This design was run with a modified .lib file in place of the original IHP SG13G2 PDK's. Gate delays, capacitances and power were changed (see the excerpt below), so these are not the results of the original IHP SG13G2. The PDK's .lef, .gds and wire RC files are unchanged.

--- src/rtl/press_classifier_if.sv ---
// Debounced edge pulses in, gesture events and status levels out.
interface press_classifier_if;
  logic i_pos;
  logic i_neg;
  logic o_short;
  logic o_long;
  logic o_double;
  logic o_hold;
  logic o_busy;

  modport master (output i_pos, i_neg,
                  input  o_short, o_long, o_double, o_hold, o_busy);
  modport slave  (input  i_pos, i_neg,
                  output o_short, o_long, o_double, o_hold, o_busy);
endinterface

--- src/rtl/press_classifier.sv ---
// Classifies button gestures (short / long / double click) from debounced
// rise/fall pulses; one registered event pulse per gesture.
module press_classifier #(
  parameter int LONG_CYC = 8,
  parameter int DBL_GAP  = 5
) (
  input  logic              i_clk,
  input  logic              i_rst,
  press_classifier_if.slave bus
);
  localparam int MAX_CYC = (LONG_CYC > DBL_GAP) ? LONG_CYC : DBL_GAP;
  localparam int CNT_BIT = $clog2(MAX_CYC);
  localparam logic [CNT_BIT-1:0] LONG_LAST = CNT_BIT'(LONG_CYC - 1);
  localparam logic [CNT_BIT-1:0] GAP_LAST  = CNT_BIT'(DBL_GAP - 1);

  typedef enum logic [2:0] {IDLE, PRESS, HELD, GAP, WAIT_REL} state_e;

  state_e             state_q, state_d;
  logic [CNT_BIT-1:0] cnt_q, cnt_d;
  logic               short_q, short_d;
  logic               long_q, long_d;
  logic               double_q, double_d;

  always_ff @(posedge i_clk) begin
    if (i_rst) begin
      state_q  <= IDLE;
      cnt_q    <= '0;
      short_q  <= 1'b0;
      long_q   <= 1'b0;
      double_q <= 1'b0;
    end else begin
      state_q  <= state_d;
      cnt_q    <= cnt_d;
      short_q  <= short_d;
      long_q   <= long_d;
      double_q <= double_d;
    end
  end

  // Release beats long timeout in PRESS; second press beats gap timeout in GAP.
  always_comb begin
    state_d = state_q;
    cnt_d   = '0;
    case (state_q)
      IDLE:     if (bus.i_pos) state_d = PRESS;
      PRESS: begin
        cnt_d = cnt_q + CNT_BIT'(1);
        if (bus.i_neg) begin
          state_d = GAP;
          cnt_d   = '0;
        end else if (cnt_q == LONG_LAST) begin
          state_d = HELD;
          cnt_d   = '0;
        end
      end
      HELD:     if (bus.i_neg) state_d = IDLE;
      GAP: begin
        cnt_d = cnt_q + CNT_BIT'(1);
        if (bus.i_pos) begin
          state_d = WAIT_REL;
          cnt_d   = '0;
        end else if (cnt_q == GAP_LAST) begin
          state_d = IDLE;
          cnt_d   = '0;
        end
      end
      WAIT_REL: if (bus.i_neg) state_d = IDLE;
      default:  state_d = IDLE;
    endcase
  end

  always_comb begin
    long_d   = (state_q == PRESS) && !bus.i_neg && (cnt_q == LONG_LAST);
    short_d  = (state_q == GAP)   && !bus.i_pos && (cnt_q == GAP_LAST);
    double_d = (state_q == GAP)   &&  bus.i_pos;
  end

  assign bus.o_short  = short_q;
  assign bus.o_long   = long_q;
  assign bus.o_double = double_q;
  assign bus.o_hold   = (state_q == HELD);
  assign bus.o_busy   = (state_q != IDLE);
endmodule

--- src/flat_wrapper.sv ---
// flat-port wrapper written by rule: the top's interface ports become plain ports
module press_classifier_flat 
#(
  parameter int LONG_CYC = 8,
  parameter int DBL_GAP  = 5
)
  (i_clk, i_rst, bus_i_pos, bus_i_neg, bus_o_short, bus_o_long, bus_o_double, bus_o_hold, bus_o_busy);
  press_classifier_if bus_i ();
  input  logic i_clk;
  input  logic i_rst;
  input wire logic [$bits(bus_i.i_pos)-1:0] bus_i_pos;
  input wire logic [$bits(bus_i.i_neg)-1:0] bus_i_neg;
  output wire logic [$bits(bus_i.o_short)-1:0] bus_o_short;
  output wire logic [$bits(bus_i.o_long)-1:0] bus_o_long;
  output wire logic [$bits(bus_i.o_double)-1:0] bus_o_double;
  output wire logic [$bits(bus_i.o_hold)-1:0] bus_o_hold;
  output wire logic [$bits(bus_i.o_busy)-1:0] bus_o_busy;
  assign bus_i.i_pos = bus_i_pos;
  assign bus_i.i_neg = bus_i_neg;
  assign bus_o_short = bus_i.o_short;
  assign bus_o_long = bus_i.o_long;
  assign bus_o_double = bus_i.o_double;
  assign bus_o_hold = bus_i.o_hold;
  assign bus_o_busy = bus_i.o_busy;
  press_classifier #(.LONG_CYC(LONG_CYC), .DBL_GAP(DBL_GAP)) u_core (.i_clk(i_clk), .i_rst(i_rst), .bus(bus_i));
endmodule
--- config.mk ---
export PLATFORM = ihp-sg13g2
export DESIGN_NAME = press_classifier_flat
export DESIGN_NICKNAME = d
export VERILOG_FILES = /design/src/rtl/press_classifier_if.sv /design/src/rtl/press_classifier.sv /design/src/flat_wrapper.sv
export SDC_FILE = /design/constraint.sdc
export NUM_CORES = 1
export LEC_CHECK = 0
export BUFFER_PORTS_ARGS = -buffer_cell sg13g2_buf_2
export CORE_AREA = 18 18 81 84
export CTS_CLUSTER_DIAMETER = 40
export CTS_CLUSTER_SIZE = 7
export DETAILED_ROUTE_END_ITERATION = 10
export DIE_AREA = 0 0 99 102
export LIB_FILES = /design/modified/sg13g2_stdcell_typ_1p20V_25C.lib
export SLEW_MARGIN = 20
export SYNTH_ARGS = -nofsm -noshare
export SYNTH_HDL_FRONTEND = slang
export SYNTH_SLANG_ARGS = --single-unit
--- constraint.sdc ---
create_clock -name i_clk -period 2.2 [get_ports i_clk]
set_clock_uncertainty 0.15 [all_clocks]
set_input_delay 0.44 -clock i_clk [delete_from_list [all_inputs] [get_ports i_clk]]
set_output_delay 0.44 -clock i_clk [all_outputs]
set_load 0.02 [all_outputs]
--- ihp-sg13g2_excerpts/config.mk ---
# Some lines of ihp-sg13g2/config.mk
# A value set with ?= is a default, which the design's own settings replace.
export DONT_USE_CELLS += \
sg13g2_lgcp_1 \
sg13g2_sighold \
sg13g2_slgcp_1 \
sg13g2_dfrbp_2
export IO_PLACER_V ?= Metal2
export IO_PLACER_H ?= Metal3
export CORE_MARGIN ?= 17.5
export PLACE_DENSITY ?= 0.65
export MIN_ROUTING_LAYER    ?= Metal2
export MAX_ROUTING_LAYER    ?= Metal5
--- ihp-sg13g2_excerpts/tech.lef ---
# Some lines of ihp-sg13g2/lef/sg13g2_tech.lef
LAYER Metal1
  TYPE ROUTING ;
  DIRECTION HORIZONTAL ;
  PITCH 0.42 ;
  WIDTH 0.16 ;
END Metal1
LAYER Metal2
  TYPE ROUTING ;
  DIRECTION VERTICAL ;
  PITCH 0.48 ;
  WIDTH 0.20 ;
END Metal2
LAYER Metal3
  TYPE ROUTING ;
  DIRECTION HORIZONTAL ;
  PITCH 0.42 ;
  WIDTH 0.20 ;
END Metal3
LAYER Metal4
  TYPE ROUTING ;
  DIRECTION VERTICAL ;
  PITCH 0.48 ;
  WIDTH 0.20 ;
END Metal4
LAYER Metal5
  TYPE ROUTING ;
  DIRECTION HORIZONTAL ;
  PITCH 0.42 ;
  WIDTH 0.20 ;
END Metal5
# Some lines of ihp-sg13g2/lef/sg13g2_stdcell.lef
SITE CoreSite
  CLASS CORE ;
  SIZE 0.48 BY 3.78 ;
END CoreSite
--- ihp-sg13g2_excerpts/setRC.tcl ---
# Some lines of ihp-sg13g2/setRC.tcl
# Resistance in kohm and capacitance in pF, per um of wire. Final timing uses extracted values instead.
set_layer_rc -layer Metal2 -resistance 2.53519E-03 -capacitance 1.69121E-04
set_layer_rc -layer Metal3 -resistance 1.54329E-03 -capacitance 1.82832E-04
set_layer_rc -layer Metal4 -resistance 6.31424E-04 -capacitance 1.66454E-04
set_layer_rc -layer Metal5 -resistance 6.84051E-04 -capacitance 8.57431E-05
set_wire_rc -signal -resistance 2.07259E-03 -capacitance 1.73072E-04
set_wire_rc -clock -resistance 2.48603E-03 -capacitance 1.44812E-04
--- ihp-sg13g2_excerpts/modified/cells.lib ---
/* modified .lib: these are not the original PDK's values */
/* An excerpt, not the whole library; the values are the modified ones that the flow read. Cells:
   for some kinds of gate, the type with the most total area after synthesis of run 1. Some cells of
   the worst setup path after layout of run 1 are included. Delay tables are given for some arcs of
   that path, cut to the rows and columns near its slews and loads. Where several tables fit an
   arc's edges, the slowest sets its delay; tables that set no delay on this path are left out. The
   other tables are samples, cut to their first index points. Everything else is left out. */
/* /design/modified/sg13g2_stdcell_typ_1p20V_25C.lib (modified) */
library (sg13g2_stdcell_typ_1p20V_25C) {
  delay_model : table_lookup;
  capacitive_load_unit (1,pf);
  leakage_power_unit : "1pW";
  time_unit : "1ns";
  voltage_unit : "1V";
  nom_voltage : 1.2;
  power_lut_template (POWER_7x7ds1) {
    variable_1 : input_transition_time;
    variable_2 : total_output_net_capacitance;
  }
  lu_table_template (TIMING_DELAY_7x7ds1) {
    variable_1 : input_net_transition;
    variable_2 : total_output_net_capacitance;
  }
  power_lut_template (passive_POWER_7x1ds1) {
    variable_1 : input_transition_time;
  }
  cell (sg13g2_a21oi_1) {
    area : 9.072;
    cell_leakage_power : 61.8176;
    pin (Y) {
      direction : "output";
      function : "!((A1*A2)+B1)";
      max_capacitance : 0.3;
      internal_power () {
        related_pin : "B1";
        rise_power (POWER_7x7ds1) {
          index_1 ("0.0186, 0.0966");
          index_2 ("0.001, 0.0234, 0.039");
          values ( \
            "0.0019843, 0.00238021, 0.00234369", \
            "0.00193171, 0.00216001, 0.00220251" \
          );
        }
      }
    }
    pin (A1) {
      direction : "input";
      capacitance : 0.00340573;
    }
    pin (A2) {
      direction : "input";
      capacitance : 0.00344592;
    }
    pin (B1) {
      direction : "input";
      capacitance : 0.00325247;
    }
  }
  cell (sg13g2_a21oi_2) {
    area : 14.5152;
    pin (Y) {
      direction : "output";
      function : "!((A1*A2)+B1)";
      max_capacitance : 0.6;
      timing () {
        related_pin : "A2";
        timing_sense : negative_unate;
        timing_type : combinational;
        cell_fall (TIMING_DELAY_7x7ds1) {
          index_1 ("0.0966, 0.174, 0.3294");
          index_2 ("0.001, 0.0468");
          values ( \
            "0.0810666, 0.206868", \
            "0.102231, 0.244944", \
            "0.131322, 0.307827" \
          );
        }
      }
    }
    pin (A1) {
      direction : "input";
      capacitance : 0.00656874;
    }
    pin (A2) {
      direction : "input";
      capacitance : 0.00687072;
    }
    pin (B1) {
      direction : "input";
      capacitance : 0.00637332;
    }
  }
  cell (sg13g2_a221oi_1) {
    area : 14.5152;
    pin (Y) {
      direction : "output";
      function : "!((A1*A2)+(B1*B2)+C1)";
      max_capacitance : 0.3;
      timing () {
        related_pin : "B1";
        timing_sense : negative_unate;
        timing_type : combinational;
        when : "(A1 * !A2 * B2 * !C1)";
        cell_rise (TIMING_DELAY_7x7ds1) {
          index_1 ("0.0186, 0.0966");
          index_2 ("0.001, 0.0234, 0.039");
          values ( \
            "0.112614, 0.349554, 0.511869", \
            "0.144084, 0.384621, 0.54764" \
          );
        }
      }
    }
    pin (A1) {
      direction : "input";
      capacitance : 0.0033522;
    }
    pin (A2) {
      direction : "input";
      capacitance : 0.00339279;
    }
    pin (B1) {
      direction : "input";
      capacitance : 0.00330472;
    }
    pin (B2) {
      direction : "input";
      capacitance : 0.00341327;
    }
    pin (C1) {
      direction : "input";
      capacitance : 0.00322717;
    }
  }
  cell (sg13g2_buf_2) {
    area : 9.072;
    pin (X) {
      direction : "output";
      function : "A";
      max_capacitance : 0.6;
      timing () {
        related_pin : "A";
        timing_sense : positive_unate;
        timing_type : combinational;
        cell_fall (TIMING_DELAY_7x7ds1) {
          index_1 ("0.0186, 0.0966");
          index_2 ("0.001, 0.0468");
          values ( \
            "0.052501, 0.105408", \
            "0.0837027, 0.137728" \
          );
        }
      }
    }
    pin (A) {
      direction : "input";
      capacitance : 0.00311692;
    }
  }
  cell (sg13g2_dfrbpq_1) {
    area : 48.9888;
    cell_leakage_power : 408.413;
    pin (Q) {
      direction : "output";
      function : "IQ";
      max_capacitance : 0.3;
      timing () {
        related_pin : "CLK";
        timing_sense : non_unate;
        timing_type : rising_edge;
        cell_rise (TIMING_DELAY_7x7ds1) {
          index_1 ("0.0186, 0.0966, 0.174");
          index_2 ("0.001, 0.0234, 0.039");
          values ( \
            "0.0984766, 0.13958, 0.166869", \
            "0.122146, 0.163612, 0.190974", \
            "0.138318, 0.179707, 0.207063" \
          );
        }
      }
    }
    pin (CLK) {
      direction : "input";
      capacitance : 0.00271429;
      internal_power () {
        rise_power (passive_POWER_7x1ds1) {
          index_1 ("0.0186, 0.0966, 0.174");
          values ( \
            "0.0108259, 0.0104473, 0.0104732" \
          );
        }
      }
    }
    pin (D) {
      direction : "input";
      capacitance : 0.00139123;
    }
    pin (RESET_B) {
      direction : "input";
      capacitance : 0.00498493;
    }
    ff (IQ,IQN) {
      clear : "RESET_B'";
      clocked_on : "CLK";
      next_state : "D";
    }
  }
  cell (sg13g2_inv_1) {
    area : 5.4432;
    cell_leakage_power : 28.3514;
    pin (Y) {
      direction : "output";
      function : "!(A)";
      max_capacitance : 0.3;
      timing () {
        related_pin : "A";
        timing_sense : negative_unate;
        timing_type : combinational;
        cell_rise (TIMING_DELAY_7x7ds1) {
          index_1 ("0.0186, 0.0966");
          index_2 ("0.001, 0.0234, 0.039");
          values ( \
            "0.0148066, 0.0611258, 0.0922586", \
            "0.02868, 0.0917129, 0.124086" \
          );
        }
      }
    }
    pin (A) {
      direction : "input";
      capacitance : 0.00289612;
    }
  }
  cell (sg13g2_mux2_1) {
    area : 18.144;
    cell_leakage_power : 182.291;
    pin (X) {
      direction : "output";
      function : "(!S*A0)+(S*A1)";
      max_capacitance : 0.3;
      timing () {
        related_pin : "S";
        timing_sense : negative_unate;
        timing_type : combinational;
        when : "(A0 * !A1)";
        cell_rise (TIMING_DELAY_7x7ds1) {
          index_1 ("0.0186, 0.0966");
          index_2 ("0.001, 0.0234, 0.039");
          values ( \
            "0.0797378, 0.127515, 0.157656", \
            "0.102715, 0.150564, 0.180715" \
          );
        }
      }
    }
    pin (A0) {
      direction : "input";
      capacitance : 0.00347569;
    }
    pin (A1) {
      direction : "input";
      capacitance : 0.00360576;
    }
    pin (S) {
      direction : "input";
      capacitance : 0.00631289;
    }
  }
  cell (sg13g2_nand2b_1) {
    area : 9.072;
    cell_leakage_power : 56.5919;
    pin (Y) {
      direction : "output";
      function : "!(!A_N*B)";
      max_capacitance : 0.3;
      timing () {
        related_pin : "A_N";
        timing_sense : positive_unate;
        timing_type : combinational;
        cell_rise (TIMING_DELAY_7x7ds1) {
          index_1 ("0.0186, 0.0966, 0.174");
          index_2 ("0.001, 0.0234, 0.039");
          values ( \
            "0.0395883, 0.0893479, 0.122424", \
            "0.0649352, 0.115129, 0.148347", \
            "0.080921, 0.131573, 0.164739" \
          );
        }
      }
    }
    pin (A_N) {
      direction : "input";
      capacitance : 0.00313905;
    }
    pin (B) {
      direction : "input";
      capacitance : 0.00423552;
    }
  }
  cell (sg13g2_nor2_1) {
    area : 7.2576;
    cell_leakage_power : 63.8511;
    pin (Y) {
      direction : "output";
      function : "!(A+B)";
      max_capacitance : 0.3;
      timing () {
        related_pin : "A";
        timing_sense : negative_unate;
        timing_type : combinational;
        cell_fall (TIMING_DELAY_7x7ds1) {
          index_1 ("0.174, 0.3294");
          index_2 ("0.001, 0.0234, 0.039");
          values ( \
            "0.077155, 0.184028, 0.234379", \
            "0.100561, 0.245978, 0.310095" \
          );
        }
      }
      timing () {
        related_pin : "B";
        timing_sense : negative_unate;
        timing_type : combinational;
        cell_rise (TIMING_DELAY_7x7ds1) {
          index_1 ("0.0186, 0.0966, 0.174");
          index_2 ("0.0234, 0.039");
          values ( \
            "0.194745, 0.299253", \
            "0.235698, 0.340322", \
            "0.274281, 0.380398" \
          );
        }
      }
      internal_power () {
        related_pin : "B";
        rise_power (POWER_7x7ds1) {
          index_1 ("0.0186, 0.0966, 0.174");
          index_2 ("0.001, 0.0234");
          values ( \
            "0.00154586, 0.001835", \
            "0.00148813, 0.00165971", \
            "0.00159477, 0.0016444" \
          );
        }
      }
    }
    pin (A) {
      direction : "input";
      capacitance : 0.00395288;
    }
    pin (B) {
      direction : "input";
      capacitance : 0.00379478;
    }
  }
  cell (sg13g2_o21ai_1) {
    area : 9.072;
    cell_leakage_power : 91.1808;
    pin (Y) {
      direction : "output";
      function : "!((A1+A2)*B1)";
      max_capacitance : 0.3;
      timing () {
        related_pin : "A1";
        timing_sense : negative_unate;
        timing_type : combinational;
        cell_rise (TIMING_DELAY_7x7ds1) {
          index_1 ("0.0186, 0.0966, 0.174");
          index_2 ("0.001, 0.0234");
          values ( \
            "0.0421101, 0.140885", \
            "0.0600694, 0.1613", \
            "0.0717469, 0.178772" \
          );
        }
      }
    }
    pin (A1) {
      direction : "input";
      capacitance : 0.00333783;
    }
    pin (A2) {
      direction : "input";
      capacitance : 0.00330719;
    }
    pin (B1) {
      direction : "input";
      capacitance : 0.00317753;
    }
  }
  cell (sg13g2_tiehi) {
    area : 7.2576;
    cell_leakage_power : 28.4524;
    pin (L_HI) {
      direction : "output";
      function : "1";
    }
  }
  cell (sg13g2_xnor2_1) {
    area : 14.5152;
    cell_leakage_power : 112.965;
    pin (Y) {
      direction : "output";
      function : "!(A^B)";
      max_capacitance : 0.3;
      timing () {
        related_pin : "A";
        timing_sense : non_unate;
        timing_type : combinational;
        cell_rise (TIMING_DELAY_7x7ds1) {
          index_1 ("0.0186, 0.0966, 0.174");
          index_2 ("0.001, 0.0234, 0.039");
          values ( \
            "0.0565719, 0.193872, 0.287401", \
            "0.0852153, 0.227326, 0.321234", \
            "0.103009, 0.256222, 0.350941" \
          );
        }
      }
    }
    pin (A) {
      direction : "input";
      capacitance : 0.00702724;
    }
    pin (B) {
      direction : "input";
      capacitance : 0.00636039;
    }
  }
}
Results with the modified .lib:
# Word-level counts from Yosys, hierarchy flattened
# Cells that the tools add are included.
[word_totals]
mem_bits_ro = 0
inputBits = 4
mem_count = 0
latch_bits = 0
mem_bits_rw = 0
regBits = 9
[op_classes]
n_div = 0
eq_ne = 10
muxes = 12
shifts = 0
bitwise_logic = 0
magnitude_cmp = 0
multipliers = 0
n_reduce_logical = 11
n_addsub = 1
[ops]
columns = ["cell", "count"]
rows = [
  ["$mux 3", 10],
  ["$pmux 3 s4", 1],
  ["$eq 3x3->1 const B", 3],
  ["$eq 3x2->1 const B", 2],
  ["$pmux 3 s2", 1],
  ["$logic_and 1x1->1", 5],
  ["$reduce_and 4->1", 1],
  ["$add 3x1->3 const B", 1],
  ["$eq 3x1->1 const B", 1],
  ["$logic_not 3->1", 1],
  ["$ne 3x2->1 const B", 1],
  ["$ne 3x3->1 const B", 1],
  ["$reduce_bool 3->1", 1],
  ["$logic_not 1->1", 2],
  ["$ne 2x1->1 const B", 1],
  ["$ne 2x2->1 const B", 1],
  ["$reduce_or 2->1", 1],
]

# Depth between registers and ports, before layout
# Gate-level depths: netlist of run 1.
[depth]
depth_word = 4
depth_mapped = 5

# Least setup slack after synthesis of run 1
# No wires, ideal clock.
[synth_timing]
path_type = "in2reg"
startpoint = "input port bus_i_neg"
endpoint = "register u_core.state_q[1]"
arrival_ps = 1134
path_slack_ps = 844
stages = 5
n_path_buf = 0
setup_ps = 73
cell_sequence = "nor2_1 a21oi_2 a221oi_1 nor2_1 mux2_1"
[synth_via]
elab_chain_cells = 2
elab_cells_between_ends = 5
classes_between = "eq/ne (2); mux (2); reduce/logical (1)"
[synth_lines]
columns = ["item", "line_no", "rtl"]
rows = [
  ["start: declaration", "flat_wrapper.sv:12", "input wire logic [$bits(bus_i.i_neg)-1:0] bus_i_neg;"],
  ["$ne 3x3->1 (no line) (tied with other cells)", "--", ""],
  ["$reduce_and 4->1 (no line) or $pmux 3 s4 (tied branches)", "--", ""],
  ["end signal: assignment", "press_classifier.sv:32", "state_q <= state_d;"],
  ["end: declaration", "press_classifier.sv:18", "state_e state_q, state_d;"],
]
# Parallel ways exist; a longest one is shown, timed or not.
# A chain may end at the register's enable or synchronous reset.

# Final worst setup path of run 1
# Same ends and word-level chain as after synthesis.

# The excerpt's cells in the synthesized netlist of run 1
[synth_cells_by_type]
columns = ["lib_cell", "count", "total_area_um2"]
rows = [
  ["dfrbpq_1", 9, 440.9],
  ["nor2_1", 8, 58.1],
  ["a21oi_1", 3, 27.2],
  ["nand2b_1", 3, 27.2],
  ["inv_1", 4, 21.8],
  ["mux2_1", 1, 18.1],
  ["o21ai_1", 2, 18.1],
  ["a21oi_2", 1, 14.5],
  ["a221oi_1", 1, 14.5],
  ["xnor2_1", 1, 14.5],
  ["tiehi", 1, 7.3],
  ["other types (11)", 21, 210.4],
  ["all cells", 55, 872.7],
]

# Worst setup path after layout of run 1, arc by arc
# With extracted wires. A load is pins plus wire; the timer also models wire resistance, so a delay can differ from the table's value at that load.
[layout_launch]
path_type = "in2reg"
port_arrival_ns = 0.4400
[layout_path_arcs]
columns = ["lib_cell", "pins", "edges", "wire_delay_in_ns", "in_slew_ns", "output_load_pF", "cell_delay_ns", "t_out_ns"]
rows = [
  ["buf_2", "A->X", "fall->fall", 0.0000, 0.0001, 0.0074, 0.0524, 0.4924],
  ["nor2_1", "B->Y", "fall->rise", 0.0000, 0.0204, 0.0250, 0.2062, 0.6986],
  ["a21oi_2", "A2->Y", "rise->fall", 0.0002, 0.2521, 0.0091, 0.1449, 0.8438],
  ["a221oi_1", "B1->Y", "fall->rise", 0.0000, 0.0888, 0.0092, 0.2287, 1.0725],
  ["nor2_1", "A->Y", "rise->fall", 0.0001, 0.2097, 0.0077, 0.1173, 1.1898],
  ["mux2_1", "S->X", "fall->rise", 0.0001, 0.0775, 0.0021, 0.0994, 1.2893],
]
[layout_capture]
arrival_ns = 1.2893
required_time_ns = 2.1139
path_slack_ns = 0.8245

Results with the modified .lib:
==> metrics.md, run 1 <==
| Metric | Value |
|---|---|
| Req. time, crit path | `2.11 ns` |
| Worst Reg-to-Reg Cells | `5` |
| Compound-Gate Fraction of Synth Area | `about 11%` |
| Mapped cell area | `873 µm²` |
| DRC | `0` |
| Number of hold buffers added after CTS | `0` |
| Layout cell share with drive strength beyond 1 | `roughly a fifth` |
| I/O Buffers | `8` |
| Unrepaired setup endpoints after global routing | `false` |
| Rows | `17` |
| Max cap viols | `0` |
| Die ar. | `around 10000 µm²` |
| H-tree Lvls | `1` |
| Placed cells | `slightly above 70` |
| Crit Reg-Reg Startpoint | `u_core.state_q[0]` |
| Tap cells | `0` |
| Commonest cells after routing, fill and taps aside | `11 x buf_2, 9 x dfrbpq_1, 9 x tiehi, 8 x nor2_1, 6 x nor3_1` |
| R2r setup slk | `just under 1 ns` |
| Post-CTS setup buffers | `0` |
| Endpoints failing setup | `0` |
| ANT cells | `0` |
| Final wirelength | `about 1400 µm` |
| Main combinational cell family by area after synthesis | `simple AND/OR/NAND/NOR gates` |
| Vias in the first global route | `around 380` |
| Crit path cell chain | `buf_2 -> nor2_1 -> a21oi_2 -> a221oi_1 -> nor2_1 -> mux2_1` |
| Most common cell after layout, fill and taps aside | `buf_2` |
| Last weighted congestion value of the routability-driven placer | `roughly 0.44` |
| Worst hold path depth | `2` |
| CP dominant cell by count | `nor2_1` |
| Non-Filler Instances | `75` |
| First-pass GRT wire length | `around 2300 µm` |
| Syn Area/Cell | `roughly 16 µm²` |
| Reg-to-Reg End | `u_core.state_q[1]` |
| Remaining Overflow, GRT | `0` |
| Die W | `between 90 and 100 µm` |
| Post-DR vias/cell | `just over 5` |
| Clock root cell | `buf_2` |
| Final setup TNS | `0 ns` |
| Post-synthesis simple-gate area fraction | `approximately 30%` |
| Critical path class | `in2reg` |
| DPL Wire Length | `between 1000 and 1500 µm` |
| Top-Level Pins | `9` |
| Final Cell Area | `1040 µm²` |
| Register Area | `441 µm²` |
| CTS-repair resized insts | `0` |
| Fill cell total of the finished layout | `around 300` |
| CP max stage delay | `0.23 ns` |
| Post-route ant nets | `0` |
| TritonCTS Buffers | `3` |
| Leakage | `0.0933 µW` |
| Mux cell area share after synthesis | `2.08%` |
| Drt pass-1 iters | `4` |
| Later-pin clock latency in the skew report | `approximately 0.13 ns` |
| Fin. Hold Viols | `0` |
| CTS tree | `built` |
| Area of the multi-input gates | `around 400 µm²` |
| Core area | `between 4000 and 5000 µm²` |
| Measured slew at the worst slew-check pin | `roughly 0.25 ns` |
| Iteration-0 DRC count of the detailed router | `16` |
| Die height | `between 100 and 150 µm` |
| Hold Path Sink | `u_core.bus.o_long` |
| #FFs+latches synth | `9` |
| Area delta synth->final | `18.7%` |
| Crit Path Max Fanout | `3` |
| Slew Limit Fails | `0` |
| VDD IR-drop max | `roughly 0.00076 V` |
| Min-delay worst type | `reg2reg` |
| Clock-pin slew on the worst setup and hold paths | `0.05 ns` |
| Total track usage | `around 2.2%` |
| Unique masters post-synth | `22` |
| F_max | `approximately 0.73 GHz` |
| Worst Setup End Kind | `flop` |
| Total number of yosys warnings | `1` |
| Initial Util | `between 20% and 30%` |
| Primary FF master, synth | `dfrbpq_1` |
| Pin count of the biggest net entering global routing | `8` |
| WL/cell | `~18 µm` |
| Max clock buf depth | `2` |
| Routed via count | `384` |
| Slowest cell on crit path | `a221oi_1` |
| Max-fanout violation count | `0` |
| Status | `complete, no violations` |
| Sequential area share after synthesis | `50.5%` |
| Initial antenna violation count | `0` |
| Placed cell areas | `roughly 1000 µm²` |
| Post-synthesis xor/xnor area fraction | `under 10%` |
| Max-slew headroom | `89.9%` |
| Synth Instances | `between 50 and 60` |
| Final worst path period need | `around 1.4 ns` |
| Startpoint Class | `primary input` |
| Hold Path Origin | `u_core.cnt_q[1]` |
| Worst Path Arrival | `about 1.3 ns` |
| PwrDens | `between 300 and 400 nW/µm²` |
| Clock Sink Count | `9` |
| CP startpoint | `bus_i_neg` |
| Fin crit share | `a little over three fifths` |
| Nets | `80` |
==> Yosys cell counts, types with 2 or more instances <==
cell type  n  share of area, %
dfrbpq_1   9                51
nor2_1     8               6.7
nor3_1     6               6.2
inv_1      4               2.5
a21oi_1    3               3.1
nand2b_1   3               3.1
nor2b_1    3               3.1
nand2_1    2               1.7
nand2_2    2               2.5
nand3_1    2               2.1
o21ai_1    2               2.1
==> worst max path at each step <==
stage	cells past startpoint	slack [ns]	to
final	6	0.82	u_core.state_q[1]
after global routing	6	0.74	u_core.state_q[1]
after CTS	6	0.84	u_core.state_q[1]
after detailed placement	6	0.69	u_core.state_q[1]
after global placement	6	0.73	u_core.state_q[0]
after floorplan	5	0.84	u_core.state_q[1]
==> through the flow <==
stage          utilization (%)  hold WS (ns)  total power [µW]  setup WS [ns]
2_1_floorplan                -        0.0672               272          0.844
3_3_place_gp              25.0        0.0836               285          0.730
3_5_place_dp              25.0        0.0924               287          0.693
4_1_cts                   25.8        0.0958               346          0.837
5_1_grt                   25.8         0.113               361          0.742
6_report                  25.8        0.0985               342          0.825
==> registers in the layout, indices dropped and copies added, names as in the netlist <==
signal and flops:
u_core.cnt_q 3, u_core.state_q 3, u_core.bus.o_double 1, u_core.bus.o_long 1, u_core.bus.o_short 1
==> per-layer routing <==
metal / up-vias / routed length (µm) / GRT usage, %
Metal1: 224 / - / -
Metal2: 151 / 854 / 6.63
Metal3: 9 / 469 / 2.56
Metal4: 0 / 28 / 0
Metal5: - / 0 / 0
==> report_power, final <==
group / switching (µW) / internal, µW
sequential: 7.80 / 225
clock: 33.5 / 24.6
combinational: 32.3 / 18.4
total: 73.5 / 268
==> cell type report <==
cell class / count / share of cell area [%]
Multi-Input combinational cell: 41 / 38.9
Timing Repair Buffer: 8 / 7.01
Clock buffer: 3 / 2.63
Tie cell: 9 / 6.30
Clock inverter: 1 / 0.525
Inverter: 4 / 2.10
Sequential cell: 9 / 42.6
==> logic make-up after synthesis <==
kind of cell	after synthesis
AO/OA/AOI/OAI	9
other	1
XOR/XNOR	2
AND/OR/NAND/NOR	29
flip-flops	9
buffers and inverters	4
multiplexers	1
==> worst max-delay path: cells and delay by family <==
kind | cells | cell delay (ns)
buffers and inverters | 1 | 0.05
AOI/OAI and AO/OA | 2 | 0.37
and+or+nand+nor | 2 | 0.33
muxes | 1 | 0.10
(Power assumes the default switching activity.)
==> run 2, diff against run 1 <==
--- a/config.mk
+++ b/config.mk
@@ -5,6 +5,7 @@
 export SDC_FILE = /design/constraint.sdc
 export NUM_CORES = 1
 export LEC_CHECK = 0
+export ABC_AREA = 1
 export BUFFER_PORTS_ARGS = -buffer_cell sg13g2_buf_2
 export CORE_AREA = 18 18 81 84
 export CTS_CLUSTER_DIAMETER = 40
==> constraint.sdc (replaced) <==
create_clock -name i_clk -period 1.27 [get_ports i_clk]
set_clock_uncertainty 0.15 [all_clocks]
set_input_delay 0.254 -clock i_clk [delete_from_list [all_inputs] [get_ports i_clk]]
set_output_delay 0.254 -clock i_clk [all_outputs]
set_load 0.02 [all_outputs]
Results with the modified .lib:
==> run 2 against run 1 <==
Power rose by 140%. Register-to-register slack got worse by 0.67 ns. Global-route usage fell by 0.094 points. Flip-flop and latch count did not move. Highest routed layer unchanged. Utilization rose by 1.7 points. Worst setup slack got worse by 0.61 ns. Combinational power rose to 5.1 times the previous value.
==> metrics.md, run 2 <==
| Metric | Value |
|---|---|
| Crit path cell chain | `inv_8 -> buf_1 -> nand3_1 -> buf_2` |
| Reg-to-Reg End | `u_core.state_q[2]` |
| WP buf/inv | `3 (+2)` |
| Max-fanout violation count | `0 (unchanged)` |
| Pin count of the biggest net entering global routing | `9 (+1)` |
| Commonest cells after routing, fill and taps aside | `18 x inv_1, 11 x nand3_1, 11 x buf_2, 10 x o21ai_1` |
| Remaining Overflow, GRT | `0 (unchanged)` |
| Final worst path period need | `1.06 ns` |
| Final setup TNS | `0 ns (unchanged)` |
| Placed cells | `87 (+23%)` |
| Nets | `96 (+20%)` |
| Top-Level Pins | `9 (unchanged)` |
| Number of hold buffers added after CTS | `0 (unchanged)` |
| Routed via count | `465 (+21%)` |
| Placed cell areas | `1070 µm² (+6.9%)` |
| Tap cells | `0 (unchanged)` |
| Clock Sink Count | `9 (unchanged)` |
| Hold Path Origin | `u_core.cnt_q[2]` |
| Last weighted congestion value of the routability-driven placer | `0.452 (+3.7%)` |
| Core area | `4010 µm² (unchanged)` |
| Post-route ant nets | `0 (unchanged)` |
| Unrepaired setup endpoints after global routing | `false` |
| PwrDens | `748 nW/µm² (+130%)` |
| Top flop regs | `u_core.cnt_q: 3 flops, u_core.state_q: 3 flops` |
| Clock root cell | `buf_2` |
| Req. time, crit path | `0.87 ns (-1.24 ns)` |
| DRC | `0 (unchanged)` |
| Area delta synth->final | `18.3%` |
| Startpoint Class | `flop` |
| Fin. Hold Viols | `0 (unchanged)` |
| Final wirelength | `1380 µm (+2.0%)` |
| Non-Filler Instances | `91 (+21%)` |
| Initial antenna violation count | `0 (unchanged)` |
| Worst hold path depth | `2 (unchanged)` |
| Endpoints failing setup | `0 (unchanged)` |
| Worst Path Arrival | `0.65 ns (-0.64 ns)` |
| Commonest cells in the netlist | `17 x inv_1, 11 x nand3_1, 10 x o21ai_1` |
| Post-CTS setup buffers | `0 (unchanged)` |
| Max cap viols | `0 (unchanged)` |
| Sequential area share after synthesis | `47.2% (-3.3 points)` |
| Unique masters post-synth | `12 (-45%)` |
| Slew Limit Fails | `0 (unchanged)` |
| Synth Instances | `70 (+27%)` |
| Mapped cell area | `934 µm² (+7.1%)` |
| Primary FF master, synth | `dfrbpq_1` |
| Yosys top cell by area | `dfrbpq_1` |
| Critical path class | `reg2out` |
| Hold Path Sink | `u_core.bus.o_short` |
| R2r setup slk | `0.32 ns (-0.67 ns)` |
| Later-pin clock latency in the skew report | `0.13 ns (about the same)` |
| Layout cell share with drive strength beyond 1 | `16.5% (-3.5 points)` |
| Status | `complete, no violations` |
| Drt pass-1 iters | `4 (unchanged)` |
| Routed wl Metal3 | `561 µm (+20%)` |
| Switching share of power | `34.4% (+13 points)` |
| Clk pwr share | `12.4% (-4.6 points)` |
| P_int | `542 µW (+100%)` |
| Syn Area/Cell | `13.3 µm² (-16%)` |
| Fin crit share | `around 83%` |
| Vias in the first global route | `390 (+1.8%)` |
| Final Cell Area | `1100 µm² (+6.7%)` |
| #FFs+latches synth | `9 (unchanged)` |
| Total number of yosys warnings | `1 (unchanged)` |
| Metal4 WL | `23 µm (-18%)` |
| Most common cell after layout, fill and taps aside | `inv_1` |
| Fin worst setup slack | `0.215 ns (-0.610 ns)` |
| Combinational share of power | `31.0% (+16 points)` |
| Crit Reg-Reg Startpoint | `u_core.state_q[2]` |
| Total track usage | `2.10% (-0.094 points)` |
| Initial Util | `23.3% (+1.5 points)` |
| Largest cells by area after synthesis | `dfrbpq_1 47%, nand3_1 11%, inv_1 9.9%, o21ai_1 9.7%, nand4_1 7.0%` |
| CP max stage delay | `0.15 ns (-0.08 ns)` |
| Slowest cell on crit path | `dfrbpq_1` |
| Worst Reg-to-Reg Cells | `8 (+3)` |
| Clock-pin slew on the worst setup and hold paths | `0.05 ns (about the same)` |
| WL/cell | `15.2 µm (-16%)` |
| Sw Pwr | `284 µW (+290%)` |
| Max-slew headroom | `92.9% (+2.9 points)` |
| Max clock buf depth | `2 (unchanged)` |
| Die height | `102 µm (unchanged)` |
| DPL Wire Length | `1160 µm (+5.3%)` |
| Wl on Metal2 | `794 µm (-7.0%)` |
| Register Area | `441 µm² (unchanged)` |
| ANT cells | `0 (unchanged)` |
| Dpl ws | `0.287 ns (-0.406 ns)` |
| I/O Buffers | `8 (unchanged)` |
| Rows | `17 (unchanged)` |
| Die ar. | `10100 µm² (unchanged)` |
| Crit Path Max Fanout | `7 (+4)` |
| Leakage | `0.0925 µW (-0.84%)` |
| Power share of the sequential group | `56.5% (-12 points)` |
| Die W | `99 µm (unchanged)` |
| Min-delay worst type | `reg2reg` |
| Fill cell total of the finished layout | `277 (-6.7%)` |
| Final hold slack | `0.0858 ns (-0.0127 ns)` |
| First-pass GRT wire length | `2280 µm (-0.61%)` |
| Area of the multi-input gates | `350 µm² (-13%)` |
| Top cell type's share of synthesized area | `47.2% (-3.3 points)` |
| Post-DR vias/cell | `5.11 (-0.20%)` |
| Iteration-0 DRC count of the detailed router | `33 (+17)` |
| Worst Setup End Kind | `output port` |
| VDD IR-drop max | `0.00166 V (+120%)` |
| CTS tree | `built` |
| Measured slew at the worst slew-check pin | `0.179 ns (-0.0733 ns)` |
| H-tree Lvls | `1 (unchanged)` |
| CTS-repair resized insts | `0 (unchanged)` |
| F_max | `roughly 0.95 GHz` |
| Count leader, synth | `inv_1` |
| TritonCTS Buffers | `3 (unchanged)` |
| Top Family by Delay on Critical Path | `buffers and inverters` |
run 2: cell count changes after synthesis, sizes merged, moves of 4 or more:
cell | previous run | this run
nand4 | 0 | 6
nor2b | 4 | 0
nor2 | 8 | 0
o21ai | 2 | 10
nand3 | 2 | 11
nand2 | 4 | 8
inv | 4 | 21
a21oi | 4 | 0
nor3 | 6 | 2
run 2: worst max-delay path by stage:
| stage | startpoint | end | slack, ns | depth (start not counted) |
|---|---|---|---|---|
| final | u_core.state_q[2] | bus_o_busy | 0.21 | 4 |
| after global routing | u_core.state_q[2] | bus_o_busy | 0.15 | 4 |
| after CTS | u_core.state_q[2] | bus_o_busy | 0.20 | 4 |
| after detailed placement | bus_i_pos | u_core.state_q[1] | 0.29 | 8 |
| after global placement | bus_i_neg | u_core.state_q[2] | 0.29 | 8 |
| after floorplan | bus_i_pos | u_core.state_q[1] | 0.40 | 7 |
run 2: power groups by stage:
stage / logic [µW] / clock network (µW) / registers (µW)
after floorplan: 197 / 0 / 464
after global placement: 256 / 0 / 474
after detailed placement: 258 / 0 / 474
after CTS: 258 / 110 / 468
after global routing: 298 / 120 / 473
final: 257 / 103 / 467
run 2: routing by layer:
metal | track usage, % | share of wire, %
Metal5 | 0 | 0
Metal2 | 5.88 | 58
Metal4 | 0 | 1.7
Metal3 | 2.82 | 41
run 2: final cells by class:
class	count	share of cell area, %
clock buffers	3	2.46
clock inverters	1	0.493
inverters	21	12.3
multi-input cells	39	31.7
flip-flops and latches	9	39.9
tie cells	9	5.91
repair buffers	9	7.22
run 2: cells by family (layout without fill, tap and decap cells):
family / after synthesis / in the layout / synth area share, %
AOI/OAI and AO/OA: 10 / 10 / 9.71
buffers and inverters: 21 / 34 / 14.6
DFF: 9 / 9 / 47.2
other: 1 / 9 / 0.777
and+or+nand+nor: 29 / 29 / 27.8
run 2: through the flow:
| step | util (%) | total power [µW] |
|---|---|---|
| 4_1_cts | 27.6 | 836 |
| 3_5_place_dp | 26.7 | 731 |
| 2_1_floorplan | - | 661 |
| 6_report | 27.6 | 827 |
| 5_1_grt | 27.6 | 891 |
| 3_3_place_gp | 26.7 | 729 |
run 2: worst reg2reg max path, stage delays in order, from the launching register on:
cell	delay, ns
dfrbpq_1	0.15
inv_8	0.02
buf_1	0.13
nand4_1	0.18
o21ai_1	0.11
o21ai_1	0.05
nand2_1	0.03
nand2_1	0.04
inv_1	0.02
==> run 3, diff against run 2 <==
--- a/config.mk
+++ b/config.mk
@@ -5,7 +5,7 @@
 export SDC_FILE = /design/constraint.sdc
 export NUM_CORES = 1
 export LEC_CHECK = 0
-export ABC_AREA = 1
+export ABC_AREA = 0
 export BUFFER_PORTS_ARGS = -buffer_cell sg13g2_buf_2
 export CORE_AREA = 18 18 81 84
 export CTS_CLUSTER_DIAMETER = 40
==> constraint.sdc (replaced) <==
create_clock -name i_clk -period 1.1 [get_ports i_clk]
set_clock_uncertainty 0.15 [all_clocks]
set_input_delay 0.22 -clock i_clk [delete_from_list [all_inputs] [get_ports i_clk]]
set_output_delay 0.22 -clock i_clk [all_outputs]
set_load 0.02 [all_outputs]
Results with the modified .lib:
==> run 3 against run 2 <==
The run now ends with setup timing unresolved. Wire length is 14% higher. Non-clock buffer count is 15 higher. Largest cell class unchanged. Power is 13% lower. Critical path type is now reg2reg.
==> metrics.md, run 3 (same netlist as run 1, synthesis figures left out) <==
| Metric | Value |
|---|---|
| Slew Limit Fails | `0 (unchanged)` |
| Unrepaired setup endpoints after global routing | `true` |
| Req. time, crit path | `1.01 ns (+0.14 ns)` |
| CTS tree | `built` |
| TritonCTS Buffers | `3 (unchanged)` |
| Worst Path Arrival | `1.02 ns (+0.37 ns)` |
| Remaining Overflow, GRT | `0 (unchanged)` |
| Max cap viols | `0 (unchanged)` |
| Rows | `17 (unchanged)` |
| DRC | `0 (unchanged)` |
| Clock Sink Count | `9 (unchanged)` |
| Final worst path period need | `1.11 ns` |
| I/O Buffers | `8 (unchanged)` |
| Pin count of the biggest net entering global routing | `8 (-1)` |
| WL/cell | `17.3 µm (+14%)` |
| Fin crit share | `101%` |
| Clock-pin slew on the worst setup and hold paths | `0.04 ns (about the same)` |
| Sw Pwr | `160 µW (-44%)` |
| Worst Setup End Kind | `flop` |
| Final setup TNS | `-0.0129 ns (-0.0129 ns)` |
| Crit path cell chain | `nor2b_2 -> buf_2 -> nand2_2 -> a221oi_1 -> buf_1 -> nor2_1 -> mux2_1` |
| Wl on Metal2 | `1040 µm (+31%)` |
| Most common cell after layout, fill and taps aside | `buf_1` |
| Startpoint Class | `flop` |
| Combinational share of power | `20.0% (-11 points)` |
| Vias in the first global route | `444 (+14%)` |
| Clk pwr share | `16.0% (+3.6 points)` |
| DPL Wire Length | `1190 µm (+3.0%)` |
| Die ar. | `10100 µm² (unchanged)` |
| CP max stage delay | `0.24 ns (+0.09 ns)` |
| H-tree Lvls | `1 (unchanged)` |
| Power share of the sequential group | `64.0% (+7.5 points)` |
| Final wirelength | `1570 µm (+14%)` |
| Last weighted congestion value of the routability-driven placer | `0.436 (-3.6%)` |
| Top flop regs | `u_core.cnt_q: 3 flops, u_core.state_q: 3 flops` |
| PwrDens | `612 nW/µm² (-18%)` |
| P_int | `559 µW (+3.2%)` |
| Switching share of power | `22.2% (-12 points)` |
| Status | `finished with violations` |
| Tap cells | `0 (unchanged)` |
| Routed wl Metal3 | `527 µm (-6.1%)` |
| Final hold slack | `0.0717 ns (-0.0141 ns)` |
| First-pass GRT wire length | `2430 µm (+6.9%)` |
| Later-pin clock latency in the skew report | `0.13 ns (about the same)` |
| Placed cell areas | `1100 µm² (+2.4%)` |
| Min-delay worst type | `in2reg` |
| Routed via count | `444 (-4.5%)` |
| Commonest cells after routing, fill and taps aside | `14 x buf_1, 13 x buf_2, 9 x tiehi, 8 x dfrbpq_1, 6 x nor2_1` |
| Iteration-0 DRC count of the detailed router | `17 (-48%)` |
| Post-DR vias/cell | `4.88 (-4.5%)` |
| Max-slew headroom | `91.1% (-1.7 points)` |
| ANT cells | `0 (unchanged)` |
| Slowest cell on crit path | `a221oi_1` |
| Initial Util | `21.8% (-1.5 points)` |
| Overall Power | `720 µW (-13%)` |
| Nets | `96 (unchanged)` |
| Clock root cell | `buf_2` |
| Critical path class | `reg2reg` |
| Drt pass-1 iters | `3 (-1)` |
| Fin. Hold Viols | `0 (unchanged)` |
| Post-route ant nets | `0 (unchanged)` |
| Die W | `99 µm (unchanged)` |
| VDD IR-drop max | `0.00206 V (+23%)` |
| Failing checks | `setup timing` |
| Initial antenna violation count | `0 (unchanged)` |
| Fin worst setup slack | `-0.0129 ns (-0.227 ns)` |
| Area delta synth->final | `34.7%` |
| Leakage | `0.0905 µW (-2.2%)` |
| Die height | `102 µm (unchanged)` |
| Metal4 WL | `4 µm (-83%)` |
| Endpoints failing setup | `1 (+1)` |
| Measured slew at the worst slew-check pin | `0.222 ns (+0.0435 ns)` |
| Fill cell total of the finished layout | `286 (+3.2%)` |
| Number of hold buffers added after CTS | `0 (unchanged)` |
| Layout cell share with drive strength beyond 1 | `24.2% (+7.7 points)` |
| Max-fanout violation count | `0 (unchanged)` |
| Total track usage | `2.26% (+0.17 points)` |
| Core area | `4010 µm² (unchanged)` |
| Final Cell Area | `1180 µm² (+6.4%)` |
| F_max | `between 0.8 and 0.9 GHz` |
| Top-Level Pins | `9 (unchanged)` |
| Max clock buf depth | `2 (unchanged)` |
| Crit Path Max Fanout | `3 (-4)` |
==> run 3: cell types whose count changed in the layout (fill, tap and decap cells not counted), sizes merged, moves of 6 or more <==
cell	before	now
inv	22	5
buf	12	27
nand3	11	2
nor2	0	8
o21ai	10	2
nand4	6	0
==> run 3: area by class of cell <==
| type | instances | area [µm²] | share of cell area, % |
|---|---|---|---|
| clock buffers | 3 | 27.2 | 2.31 |
| flip-flops and latches | 9 | 443 | 37.7 |
| multi-input cells | 41 | 421 | 35.8 |
| clock inverters | 1 | 5.44 | 0.463 |
| repair buffers | 24 | 192 | 16.4 |
| inverters | 4 | 21.8 | 1.85 |
| tie cells | 9 | 65.3 | 5.56 |
==> run 3: path summary, 6_finish.rpt <==
kind | start | end | slack (ns) | cells past startpoint
min | i_rst | u_core.state_q[0] | 0.07 | 2
max reg2reg | u_core.state_q[0] | u_core.state_q[1] | -0.01 | 7
min reg2reg | u_core.cnt_q[2] | u_core.bus.o_short | 0.10 | 2
max | u_core.state_q[0] | u_core.state_q[1] | -0.01 | 7
==> run 3: repair_timing <==
action	in CTS	in global routing
setup buffers	0	4
setup endpoints to repair	0	4
gates resized for setup	0	4
==> run 3: metrics by stage <==
stage / utilization [%] / setup slack (ns) / std cells
finish: 29.3 / -0.0129 / 91
detailed placement: 27.4 / -0.0462 / 83
floorplan: - / 0.0122 / 63
global placement: 27.4 / -0.0306 / 83
CTS: 28.2 / 0.00717 / 87
global route: 29.3 / -0.109 / 91
==> run 3: routing by layer <==
metal | part of all wire (%) | GRT usage, %
Metal5 | 0 | 0
Metal4 | 0.25 | 0
Metal3 | 34 | 3.05
Metal2 | 66 | 6.35
==> run 3: worst max-delay path, delay by kind of cell (launching register included) <==
| kind | cells | cell delay [ns] |
|---|---|---|
| and+or+nand+nor | 3 | 0.23 |
| DFF | 1 | 0.12 |
| buffers and inverters | 2 | 0.21 |
| AOI/OAI and AO/OA | 1 | 0.24 |
| muxes | 1 | 0.09 |
==> run 3: power groups by stage <==
stage | Combinational [µW] | Clock [µW] | Sequential [µW]
2_1_floorplan | 77.2 | 0 | 471
3_3_place_gp | 130 | 0 | 466
3_5_place_dp | 131 | 0 | 466
4_1_cts | 132 | 122 | 460
5_1_grt | 160 | 134 | 461
6_report | 144 | 115 | 460
